`src/rtl/evt_frame_gen.sv`:
```
// rtl/evt_frame_gen.sv - event-frame transmitter: header, pattern data, footer, idle gap
module evt_frame_gen #(
    parameter int N_DATA  = 1024,
    parameter int GROUP   = 16,
    parameter int GAP_MIN = 4
) (
    input  logic        clk,
    input  logic        rst,
    input  logic        start,
    input  logic        inject_err,
    input  logic [4:0]  icrate,
    input  logic [4:0]  islot,
    input  logic [9:0]  ispill,
    input  logic [15:0] ievt,
    input  logic [28:0] timestamp,
    input  logic [15:0] cbit,
    input  logic [13:0] seed,
    output logic [15:0] odata,
    output logic        busy,
    output logic        done,
    output logic [31:0] cnt_frame
);

    // One spare bit beyond clog2 so N_DATA itself is representable
    localparam int WW = $clog2(N_DATA) + 1;
    localparam int GW = (GROUP > 1) ? $clog2(GROUP) : 1;

    localparam logic [WW-1:0] HDR_LAST  = WW'(5);
    localparam logic [WW-1:0] DATA_LAST = WW'(N_DATA - 1);
    localparam logic [WW-1:0] ERR_IDX   = WW'(N_DATA / 2);
    localparam logic [WW-1:0] GAP_LAST  = WW'(GAP_MIN - 1);
    localparam logic [GW-1:0] GRP_LAST  = GW'(GROUP - 1);

    localparam logic [2:0] S_IDLE = 3'd0;
    localparam logic [2:0] S_HDR  = 3'd1;
    localparam logic [2:0] S_DATA = 3'd2;
    localparam logic [2:0] S_FTR  = 3'd3;
    localparam logic [2:0] S_GAP  = 3'd4;

    logic [2:0]    state;
    logic [WW-1:0] wcnt;
    logic [GW-1:0] grp;
    logic [13:0]   pay;
    logic          inj_q;
    logic [4:0]    crate_q;
    logic [4:0]    slot_q;
    logic [9:0]    spill_q;
    logic [15:0]   evt_q;
    logic [28:0]   ts_q;
    logic [15:0]   cbit_q;

    logic [15:0]   hdr_word;
    logic [13:0]   err_mask;

    // Header word selected by position within the header, built from latched fields
    always_comb begin
        hdr_word = 16'h0000;
        case (wcnt[2:0])
            3'd0:    hdr_word = {2'b11, spill_q[3:0], slot_q, crate_q};
            3'd1:    hdr_word = {2'b11, evt_q[7:0], spill_q[9:4]};
            3'd2:    hdr_word = {2'b11, ts_q[5:0], evt_q[15:8]};
            3'd3:    hdr_word = {2'b11, ts_q[19:6]};
            3'd4:    hdr_word = {2'b11, cbit_q[4:0], ts_q[28:20]};
            3'd5:    hdr_word = {2'b11, 3'b000, cbit_q[15:5]};
            default: hdr_word = 16'h0000;
        endcase
    end

    // Single-bit corruption of the middle data word when requested
    always_comb begin
        err_mask = 14'h0000;
        if (inj_q && (wcnt == ERR_IDX))
            err_mask = 14'h0001;
    end

    // Frame sequencer; every output is registered so inputs never reach odata combinationally
    always_ff @(posedge clk) begin
        if (rst) begin
            state     <= S_IDLE;
            wcnt      <= '0;
            grp       <= '0;
            pay       <= 14'h0000;
            inj_q     <= 1'b0;
            crate_q   <= 5'h00;
            slot_q    <= 5'h00;
            spill_q   <= 10'h000;
            evt_q     <= 16'h0000;
            ts_q      <= 29'h0;
            cbit_q    <= 16'h0000;
            odata     <= 16'h0000;
            busy      <= 1'b0;
            done      <= 1'b0;
            cnt_frame <= 32'h0;
        end else begin
            done <= 1'b0;
            case (state)
                S_IDLE: begin
                    odata <= 16'h0000;
                    busy  <= 1'b0;
                    if (start) begin
                        crate_q <= icrate;
                        slot_q  <= islot;
                        spill_q <= ispill;
                        evt_q   <= ievt;
                        ts_q    <= timestamp;
                        cbit_q  <= cbit;
                        inj_q   <= inject_err;
                        pay     <= seed;
                        grp     <= '0;
                        wcnt    <= '0;
                        state   <= S_HDR;
                    end
                end
                S_HDR: begin
                    odata <= hdr_word;
                    busy  <= 1'b1;
                    if (wcnt == HDR_LAST) begin
                        wcnt  <= '0;
                        state <= S_DATA;
                    end else begin
                        wcnt <= wcnt + 1'b1;
                    end
                end
                S_DATA: begin
                    odata <= {2'b10, pay ^ err_mask};
                    if (grp == GRP_LAST) begin
                        grp <= '0;
                        pay <= pay + 14'h0001;
                    end else begin
                        grp <= grp + 1'b1;
                    end
                    if (wcnt == DATA_LAST) begin
                        wcnt  <= '0;
                        state <= S_FTR;
                    end else begin
                        wcnt <= wcnt + 1'b1;
                    end
                end
                S_FTR: begin
                    odata     <= {2'b01, evt_q[13:0]};
                    done      <= 1'b1;
                    cnt_frame <= cnt_frame + 32'h1;
                    wcnt      <= '0;
                    state     <= S_GAP;
                end
                S_GAP: begin
                    odata <= 16'h0000;
                    if (wcnt == GAP_LAST) begin
                        wcnt  <= '0;
                        state <= S_IDLE;
                    end else begin
                        wcnt <= wcnt + 1'b1;
                    end
                end
                default: begin
                    odata <= 16'h0000;
                    busy  <= 1'b0;
                    wcnt  <= '0;
                    state <= S_IDLE;
                end
            endcase
        end
    end

endmodule

```
`config.mk`:
```
export PLATFORM = asap7
export DESIGN_NAME = evt_frame_gen
export DESIGN_NICKNAME = d
export VERILOG_FILES = /design/src/rtl/evt_frame_gen.sv
export SDC_FILE = /design/constraint.sdc
export NUM_CORES = 1
export LEC_CHECK = 0
export BUFFER_PORTS_ARGS = -buffer_cell BUFx2_ASAP7_75t_R
export CORE_MARGIN = 1.2
export CORE_UTILIZATION = 55
export CORNER = TC
export DETAILED_ROUTE_END_ITERATION = 8
export PLACE_DENSITY = 0.79
export SYNTH_ARGS = -nofsm -noshare
export SYNTH_HDL_FRONTEND = slang
export SYNTH_SLANG_ARGS = --single-unit
```
`constraint.sdc`:
```
# times in ps, capacitances in fF
create_clock -name clk -period 504 [get_ports clk]
set_clock_uncertainty 10 [all_clocks]
set_input_delay 50.4 -clock clk [delete_from_list [all_inputs] [get_ports clk]]
set_output_delay 50.4 -clock clk [all_outputs]
set_load 2 [all_outputs]
```
==> flow_summary_export.csv, run 1 <==
group,metric,value,unit
final_layout,drive_above_1_share,48.2,%
power_and_ir_drop,pwr_density_cell,9610,nW/µm²
clocking,cts_hold_buf,107,
run,drv_cap,0,
timing,hold_violations,0,
timing,period_share,93.4,%
synthesis,synthAdderAreaFrac,0,%
power_and_ir_drop,pwr-share-seq,41.4,%
setup_path,cpPeakStageDelay,101,ps
clocking,cts.sinks,164,
power_and_ir_drop,p_sw_share,35.2,%
clocking,cts_buffer_depth,2,
setup_path,cp.arrival,536,ps
synthesis,synth_cell_type_count,39,
final_layout,diodes,0,
floorplan,core-area,209,µm²
setup_path,critPathLaunchType,"register",
clocking,htreeDepth,4,
final_layout,final_cell_mix,"BUFx2 (307), DFFHQNx1 (164), NAND2x1 (113)",
synthesis,synth_nets,976,
placed_design,place.gp.congestion,0.575,
clocking,clk_latency,87,ps
timing,setup_violations,0,
clocking,cts_setup_buffers,0,
setup_path,cp.required,570,ps
synthesis,avgSynthCellArea,0.135,µm²
floorplan,die_area,292,µm²
synthesis,synth.area.top_cells,"DFFHQNx1 (40%), OA211x2 (8.7%), NAND2x1 (8.3%), BUFx2 (3.4%), OR3x1 (3.4%)",
floorplan,rows,53,
synthesis,yosysTopAreaCell,"DFFHQNx1",
detailed_routing,avgViaCountPerCell,7.32,
clocking,cts_tree,"done",
detailed_routing,drcViolationCount,0,
clocking,path_clk_slew,18,ps
setup_path,slowest_stage,"OA211x2",
detailed_routing,routedWlPerCell,2.18,µm
detailed_routing,final_antenna_net_count,0,
final_layout,synthToLayoutAreaGrowth,23.8,%
synthesis,synth_xor_xnor_area_share,1.77,%
placed_design,io_buffers,148,
min_path,holdCritPathClass,"in -> reg",
setup_path,worst_setup_path_end_kind,"register",
timing,max_freq,2120,MHz
synthesis,synth.yosys.seq_area_share,40.4,%
final_layout,final_common_cell,"BUFx2",
global_routing,grt_pass1_wl,4.13,mm
synthesis,synth_cells,877,
floorplan,start_util,56.6,%
setup_path,critPathKind,"reg -> reg",
clocking,ctsResizeCount,0,
floorplan,die_x,17.1,µm
global_routing,grt_use_total,11.1,%
power_and_ir_drop,ir_worst_vdd,4.35,mV
synthesis,syn_area,118,µm²
synthesis,synth_top_area_share,40.4,%
synthesis,synth_comb_area_leader,"compound AO/OA/AOI/OAI gates",
synthesis,synth_compound_area_share,27.5,%
clocking,cts_buffers,17,
detailed_routing,dr.first_iter.drc_count,331,
detailed_routing,drt-total-wl,2.74,mm
timing,rsz0062_at_grt,"no",
synthesis,synth-simple-area-share,23.0,%
timing,drv_slew,127,
power_and_ir_drop,power.total,1.41,mW
final_layout,nets,1240,
synthesis,yosysWarnings,1,
status,violations,"slew limit",
detailed_routing,dr.pass1.iters,4,
timing,fin_setup_tns,0,ps
detailed_routing,vias,9222,
placed_design,hpwl,1.82,mm
power_and_ir_drop,clkPwrFrac,26.6,%
timing,max_slew_margin,-35.2,%
power_and_ir_drop,internal_power,912,µW
setup_path,crit_fanout,166,
power_and_ir_drop,p_sw,496,µW
status,status,"finished with violations",
global_routing,grt_pass1_vias,8232,
clocking,clockRootBuffer,"BUFx4",
floorplan,die_h,17.1,µm
power_and_ir_drop,p_comb_share,32.0,%
final_layout,num-fill-cells,955,
timing,min_period,471,ps
global_routing,grt_overflow_total,0,
power_and_ir_drop,p_leak,128,nW
global_routing,grt_max_degree,167,
synthesis,synth-seq-cells,164,
timing,worst_pin_slew,433,ps
setup_path,path_cells,"AND3x1 > NAND2x1 > BUFx10 > OA211x2",
floorplan,io_pins,149,
[sequential cells by signal, summed over array words and instances, names as in the netlist, 10 cells and up]
signal and cells:
spill_q 10, wcnt 11, ts_q 29, cbit_q 16, pay 14, odata 16
evt_q 16, cnt_frame 32
[synthesized netlist by cell type, drive strengths merged]
library cell and n:
DFFHQN 164, NAND2 113, OA211 88, INV 79
BUF 67, OR3 48, AO21 35, AND3 32
OA22 25, OAI22 24, NOR2 23, OA21 23
AOI21 21, OR4 21, AND2 16, AO31 14
OR2 14, OAI21 12, XNOR2 12, AND4 11
OR5 11, AOI211 5, OA31 4, AND5 3
AO32 3, AO221 2, NAND3 2, NOR3 2
AO22 1, OA222 1, XOR2 1
[area by class of cell]
| cell class | instances | area, µm² | area share [%] |
|---|---|---|---|
| multi-input cells | 567 | 62.0 | 42.3 |
| inverters | 79 | 3.48 | 2.38 |
| clock buffers | 18 | 3.81 | 2.60 |
| repair buffers | 312 | 23.0 | 15.7 |
| clock inverters | 14 | 3.43 | 2.34 |
| flip-flops and latches | 164 | 47.8 | 32.6 |
| well taps | 106 | 3.09 | 2.11 |
[worst max-delay path: cells and delay by family (launching register included)]
| kind | cells | cell delay, ps |
|---|---|---|
| flip-flops | 1 | 96 |
| buffers and inverters | 1 | 40 |
| AO/OA/AOI/OAI | 1 | 101 |
| AND/OR/NAND/NOR | 2 | 80 |
[worst paths after layout]
kind	from	endpoint	slack (ps)	depth (start not counted)
setup / recovery	state[0]	evt_q[6]	33	4
hold / removal	cbit[11]	cbit_q[11]	4	3
setup reg to reg	state[0]	evt_q[6]	33	4
hold reg to reg	cnt_frame[6]	cnt_frame[6]	47	1
[metal layers]
| layer | wire length [µm] | GRT usage, % |
|---|---|---|
| M6 | 0 | 0 |
| M2 | 1020 | 27.0 |
| M3 | 1310 | 20.7 |
| M5 | 111 | 3.29 |
| M4 | 303 | 3.60 |
| M7 | 0 | 0 |
[power groups by stage]
stage / clock, mW / combinational [mW] / sequential (mW)
3_5_place_dp: 0 / 0.407 / 0.596
3_3_place_gp: 0 / 0.403 / 0.597
4_1_cts: 0.375 / 0.423 / 0.581
5_1_grt: 0.388 / 0.461 / 0.587
2_1_floorplan: 0 / 0.386 / 0.573
6_report: 0.374 / 0.451 / 0.583
[logic make-up after synthesis]
| group | after synthesis |
|---|---|
| xor gates and xnor gates | 13 |
| AOI/OAI and AO/OA | 258 |
| buffers and inverters | 146 |
| and+or+nand+nor | 296 |
| DFF | 164 |
[stage by stage]
step / hold WS, ps / setup WS [ps] / util, % / cell area (µm²) / cells
6_report: 4.26 / 33.3 / 70.0 / 147 / 1260
5_1_grt: 0.211 / 89.1 / 70.0 / 147 / 1260
4_1_cts: 0.0338 / 134 / 68.2 / 143 / 1208
3_5_place_dp: 48.5 / 139 / 61.0 / 128 / 1069
3_3_place_gp: 47.2 / 143 / 61.0 / 128 / 1069
2_1_floorplan: 44.7 / 202 / - / 118 / 877
(Power assumes the default switching activity.)
==> run 2, diff against run 1 <==
--- a/config.mk
+++ b/config.mk
@@ -10,6 +10,7 @@
 export CORE_UTILIZATION = 55
 export CORNER = TC
 export DETAILED_ROUTE_END_ITERATION = 8
+export HOLD_SLACK_MARGIN = 10.0
 export PLACE_DENSITY = 0.79
 export SYNTH_ARGS = -nofsm -noshare
 export SYNTH_HDL_FRONTEND = slang
==> run 2 against run 1 <==
- the flow finishes with violations (slew limit, setup timing)
- die area stayed put
- worst hold slack better by 11 ps
- via count is 3.5% higher
- design area is 1.5% higher
- register-to-register slack worse by 36 ps
- critical path type unchanged
==> flow_summary_export.csv, run 2 (synthesized netlist as in run 1, its figures left out) <==
group,metric,value,unit
clocking,cts_hold_buf,189,
final_layout,diodes,0,
clocking,clk_latency,88,ps
detailed_routing,avgViaCountPerCell,7.40,
power_and_ir_drop,ir_worst_vdd,4.39,mV
power_and_ir_drop,power.total,1.42,mW
clocking,cts_buffers,17,
clocking,clockRootBuffer,"BUFx4",
min_path,holdCritPathClass,"in -> reg",
detailed_routing,dr.first_iter.drc_count,268,
placed_design,place.gp.congestion,0.575,
placed_design,preCtsSetupSlack,139,ps
clocking,cts_tree,"done",
run,drv_cap,0,
detailed_routing,drcViolationCount,0,
global_routing,grt_pass1_vias,8698,
timing,worst_pin_slew,485,ps
setup_path,cp.required,576,ps
detailed_routing,final_antenna_net_count,0,
final_layout,drive_above_1_share,49.5,%
clocking,cts.sinks,164,
setup_path,path_cells,"AND3x1 > NAND2x1 > BUFx10 > OA211x2 > BUFx2",
detailed_routing,vias,9549,
setup_path,worst_setup_path_end_kind,"register",
timing,max_freq,1970,MHz
final_layout,final_common_cell,"BUFx2",
final_layout,reg_top3,"cnt_frame x32, ts_q x29",
final_layout,final_cell_mix,"BUFx2 (338), DFFHQNx1 (164), NAND2x1 (113)",
placed_design,hpwl,1.82,mm
final_layout,final_cell_area,149,µm²
setup_path,cp.arrival,579,ps
floorplan,core-area,209,µm²
final_layout,largest_reg_flops,32,
placed_design,io_buffers,148,
final_layout,nets,1271,
global_routing,grt_use_total,11.6,%
clocking,cts_setup_buffers,0,
floorplan,die_h,17.1,µm
global_routing,grt_overflow_total,0,
detailed_routing,routedWlPerCell,2.15,µm
power_and_ir_drop,pwr_density_cell,9540,nW/µm²
timing,fin_setup_tns,-3.03,ps
timing,hold_violations,0,
timing,fin_ws,-3.03,ps
setup_path,crit_fanout,166,
detailed_routing,dr.pass1.iters,4,
timing,rsz0062_at_grt,"no",
clocking,cts_buffer_depth,2,
timing,setup_violations,1,
global_routing,grt_pass1_wl,4.34,mm
clocking,htreeDepth,4,
clocking,ctsResizeCount,0,
timing,min_period,507,ps
floorplan,die_area,292,µm²
timing,hold_ws,15.7,ps
placed_design,placed_cell_area,128,µm²
floorplan,die_x,17.1,µm
final_layout,top_register,"cnt_frame",
final_layout,synthToLayoutAreaGrowth,25.7,%
setup_path,critPathLaunchType,"register",
timing,max_slew_margin,-51.4,%
timing,period_share,101,%
detailed_routing,drt-total-wl,2.78,mm
status,violations,"slew limit, setup timing",
setup_path,cpPeakStageDelay,106,ps
timing,drv_slew,108,
global_routing,grt_max_degree,167,
floorplan,io_pins,149,
power_and_ir_drop,p_leak,130,nW
floorplan,start_util,56.6,%
status,status,"finished with violations",
floorplan,rows,53,
clocking,path_clk_slew,19,ps
setup_path,slowest_stage,"OA211x2",
setup_path,critPathKind,"reg -> reg",
run 2: report_power, final:
group          internal (mW)  switching (mW)
Sequential             0.507          0.0762
Clock                  0.184           0.191
Combinational          0.228           0.234
Total                  0.919           0.501
run 2: worst paths after layout:
check | from | end | slack (ps) | cells past startpoint
max | state[0] | ts_q[19] | -3 | 5
min | seed[10] | pay[10] | 16 | 4
max reg2reg | state[0] | ts_q[19] | -3 | 5
min reg2reg | cnt_frame[6] | cnt_frame[6] | 47 | 1
run 2: critical path: cells and delay by family (launching register included):
kind	cells	cell delay [ps]
buffers and inverters	2	66
DFF	1	97
and+or+nand+nor	2	80
AOI/OAI and AO/OA	1	106
run 2: cell type report:
class | instances | area, µm²
inverter | 79 | 3.48
timing repair buffer | 343 | 25.3
tap | 106 | 3.09
sequential | 164 | 47.8
clock inverter | 14 | 3.43
fill | 930 | 60.5
multi-input combinational | 567 | 62.0
clock buffer | 18 | 3.81
run 2: metal layers:
| layer | wire length, µm | track usage, % |
|---|---|---|
| M2 | 1040 | 27.4 |
| M3 | 1340 | 22.9 |
| M4 | 298 | 3.40 |
| M5 | 102 | 3.19 |
| M6 | 0 | 0 |
| M7 | 0 | 0 |
run 2: metrics by stage:
| stage | utilization, % | std cells |
|---|---|---|
| 3_3_place_gp | 61.0 | 1069 |
| 2_1_floorplan | - | 877 |
| 5_1_grt | 71.1 | 1291 |
| 3_5_place_dp | 61.0 | 1069 |
| 6_report | 71.1 | 1291 |
| 4_1_cts | 71.1 | 1290 |
==> run 3, diff against run 2 <==
==> config.mk (replaced) <==
export PLATFORM = asap7
export DESIGN_NAME = evt_frame_gen
export DESIGN_NICKNAME = d
export VERILOG_FILES = /design/src/rtl/evt_frame_gen.sv
export SDC_FILE = /design/constraint.sdc
export NUM_CORES = 1
export LEC_CHECK = 0
export CORE_MARGIN = 1.2
export CORE_UTILIZATION = 55
export CORNER = TC
export DETAILED_ROUTE_END_ITERATION = 8
export DONT_BUFFER_PORTS = 1
export HOLD_SLACK_MARGIN = 10.0
export PLACE_DENSITY = 0.73
export SYNTH_ARGS = -nofsm -noshare
export SYNTH_HDL_FRONTEND = slang
export SYNTH_SLANG_ARGS = --single-unit
==> run 3 against run 2 <==
- the flow finishes with violations (slew limit)
- combinational power grew 7.1%
- sequential cell count is the same
- register-to-register slack gained 37 ps
- clock power grew 5%
- global-route usage shrank 0.72 points
- die area is the same
- first-iteration DRC count grew 6.3%
- sequential power is essentially flat
- design area shrank 2.8%
- worst hold slack lost 3.9 ps
- utilization shrank 2.0 points
- critical path depth is the same
- critical endpoint is now evt_q[15]
- largest power group unchanged
==> flow_summary_export.csv, run 3 (synthesized netlist as in run 1, its figures left out) <==
group,metric,value,unit
setup_path,cp.required,574,ps
detailed_routing,routedWlPerCell,2.33,µm
setup_path,path_cells,"AND3x1 > NAND2x1 > BUFx10 > OA211x2 > BUFx2",
timing,max_slew_margin,-4.36,%
clocking,cts_buffers,17,
global_routing,grt_max_degree,139,
detailed_routing,drt-total-wl,2.87,mm
floorplan,io_pins,149,
timing,rsz0062_at_grt,"no",
floorplan,die_h,17.1,µm
final_layout,num-fill-cells,923,
setup_path,critPathLaunchType,"register",
clocking,htreeDepth,4,
setup_path,cpPeakStageDelay,99,ps
detailed_routing,avgViaCountPerCell,7.69,
timing,min_period,470,ps
setup_path,slowest_stage,"DFFHQNx1",
clocking,cts.sinks,164,
power_and_ir_drop,ir_worst_vdd,5.41,mV
final_layout,drive_above_1_share,46.9,%
detailed_routing,dr.first_iter.drc_count,285,
final_layout,ff_latch_area,47.8,µm²
final_layout,final_cell_mix,"BUFx2 (280), DFFHQNx1 (164), NAND2x1 (113)",
clocking,cts_tree,"done",
setup_path,r2r-start,"state[1]",
timing,period_share,93.2,%
final_layout,multiInputGateArea,62.0,µm²
placed_design,hpwl,1.84,mm
floorplan,die_area,292,µm²
setup_path,critPathLaunch,"state[1]",
clocking,clk_latency,88,ps
timing,setup_violations,0,
final_layout,final_cell_area,145,µm²
final_layout,final_cells,1232,
detailed_routing,drcViolationCount,0,
floorplan,rows,53,
final_layout,top_register,"cnt_frame",
final_layout,largest_reg_flops,32,
placed_design,placed_cells,920,
global_routing,grt_overflow_total,0,
clocking,clockRootBuffer,"BUFx4",
final_layout,nets,1212,
timing,max_freq,2130,MHz
final_layout,synthToLayoutAreaGrowth,22.2,%
clocking,path_clk_slew,18,ps
placed_design,placed_cell_area,117,µm²
timing,worst_pin_slew,334,ps
detailed_routing,vias,9478,
floorplan,die_x,17.1,µm
timing,fin_setup_tns,0,ps
setup_path,worst_setup_path_end_kind,"register",
detailed_routing,dr.pass1.iters,4,
status,violations,"slew limit",
run,drv_cap,0,
setup_path,critPathKind,"reg -> reg",
setup_path,crit_family,"flip-flops",
timing,drv_slew,25,
min_path,holdCritPathClass,"in -> reg",
timing,hold_violations,0,
floorplan,start_util,56.6,%
status,status,"finished with violations",
setup_path,rrSetupSlack,34,ps
power_and_ir_drop,pwr_density_cell,10200,nW/µm²
setup_path,cp.arrival,540,ps
global_routing,grt_use_total,10.9,%
clocking,cts_buffer_depth,2,
global_routing,grt_pass1_wl,4.11,mm
detailed_routing,final_antenna_net_count,0,
setup_path,path_buf_inv,2,
placed_design,io_buffers,0,
clocking,ctsResizeCount,0,
setup_path,crit_fanout,138,
power_and_ir_drop,p_leak,125,nW
min_path,min_from,"start",
final_layout,diodes,0,
floorplan,core-area,209,µm²
global_routing,grt_pass1_vias,8228,
final_layout,reg_top3,"cnt_frame x32, ts_q x29",
final_layout,final_common_cell,"BUFx2",
placed_design,place.gp.congestion,0.594,
-- run 3: cell types whose count changed in the layout (fill, tap and decap cells not counted), sizes merged --
| cell | change |
|---|---|
| INV | -2 |
| BUF | -57 |
-- run 3: routing by layer --
layer / wire length [µm] / vias up / global-route usage, %
M1: - / 3588 / -
M5: 111 / 2 / 2.93
M6: 2 / 0 / 0
M3: 1400 / 664 / 21.3
M4: 317 / 126 / 3.30
M2: 1040 / 5098 / 25.8
M7: 0 / - / 0
-- run 3: timing repair --
| item | 4_1_cts | 5_1_grt |
|---|---|---|
| setup buffers | 0 | 0 |
| hold buffers | 192 | 88 |
| endpoints found under the hold margin | 115 | 87 |
-- run 3: layout make-up --
class                      count  area share, %
tap                          106           2.13
sequential                   164           33.0
multi-input combinational    567           42.8
inverter                      79           2.41
timing repair buffer         284           14.5
clock inverter                12           2.06
clock buffer                  20           3.07
-- run 3: per-stage QoR --
step	util [%]	total power [mW]	setup WS, ps	hold slack [ps]
2_1_floorplan	-	0.959	202	44.7
3_5_place_dp	55.8	0.984	138	43.0
4_1_cts	66.1	1.44	122	-9.19
5_1_grt	69.1	1.50	77.1	11.0
6_report	69.1	1.47	34.4	11.8
3_3_place_gp	55.8	0.979	147	41.8
-- run 3: worst paths after layout --
path                       end  cells after the start
setup reg to reg     evt_q[15]                      5
setup / recovery     evt_q[15]                      5
hold / removal          grp[3]                      3
hold reg to reg   cnt_frame[6]                      1
-- run 3: report_power, final --
group	leakage (nW)	switching (mW)	total, mW	internal (mW)
Sequential	36.6	0.0788	0.586	0.507
Combinational	79.6	0.247	0.496	0.248
Clock	8.97	0.184	0.392	0.207
Total	125	0.511	1.47	0.963
-- run 3: worst register-to-register path: cells and delay by family, from the launching register on --
family | cells | stage delay [ps]
buf+inv | 2 | 69
simple gates | 2 | 97
compound gates | 1 | 190
flops | 1 | 99
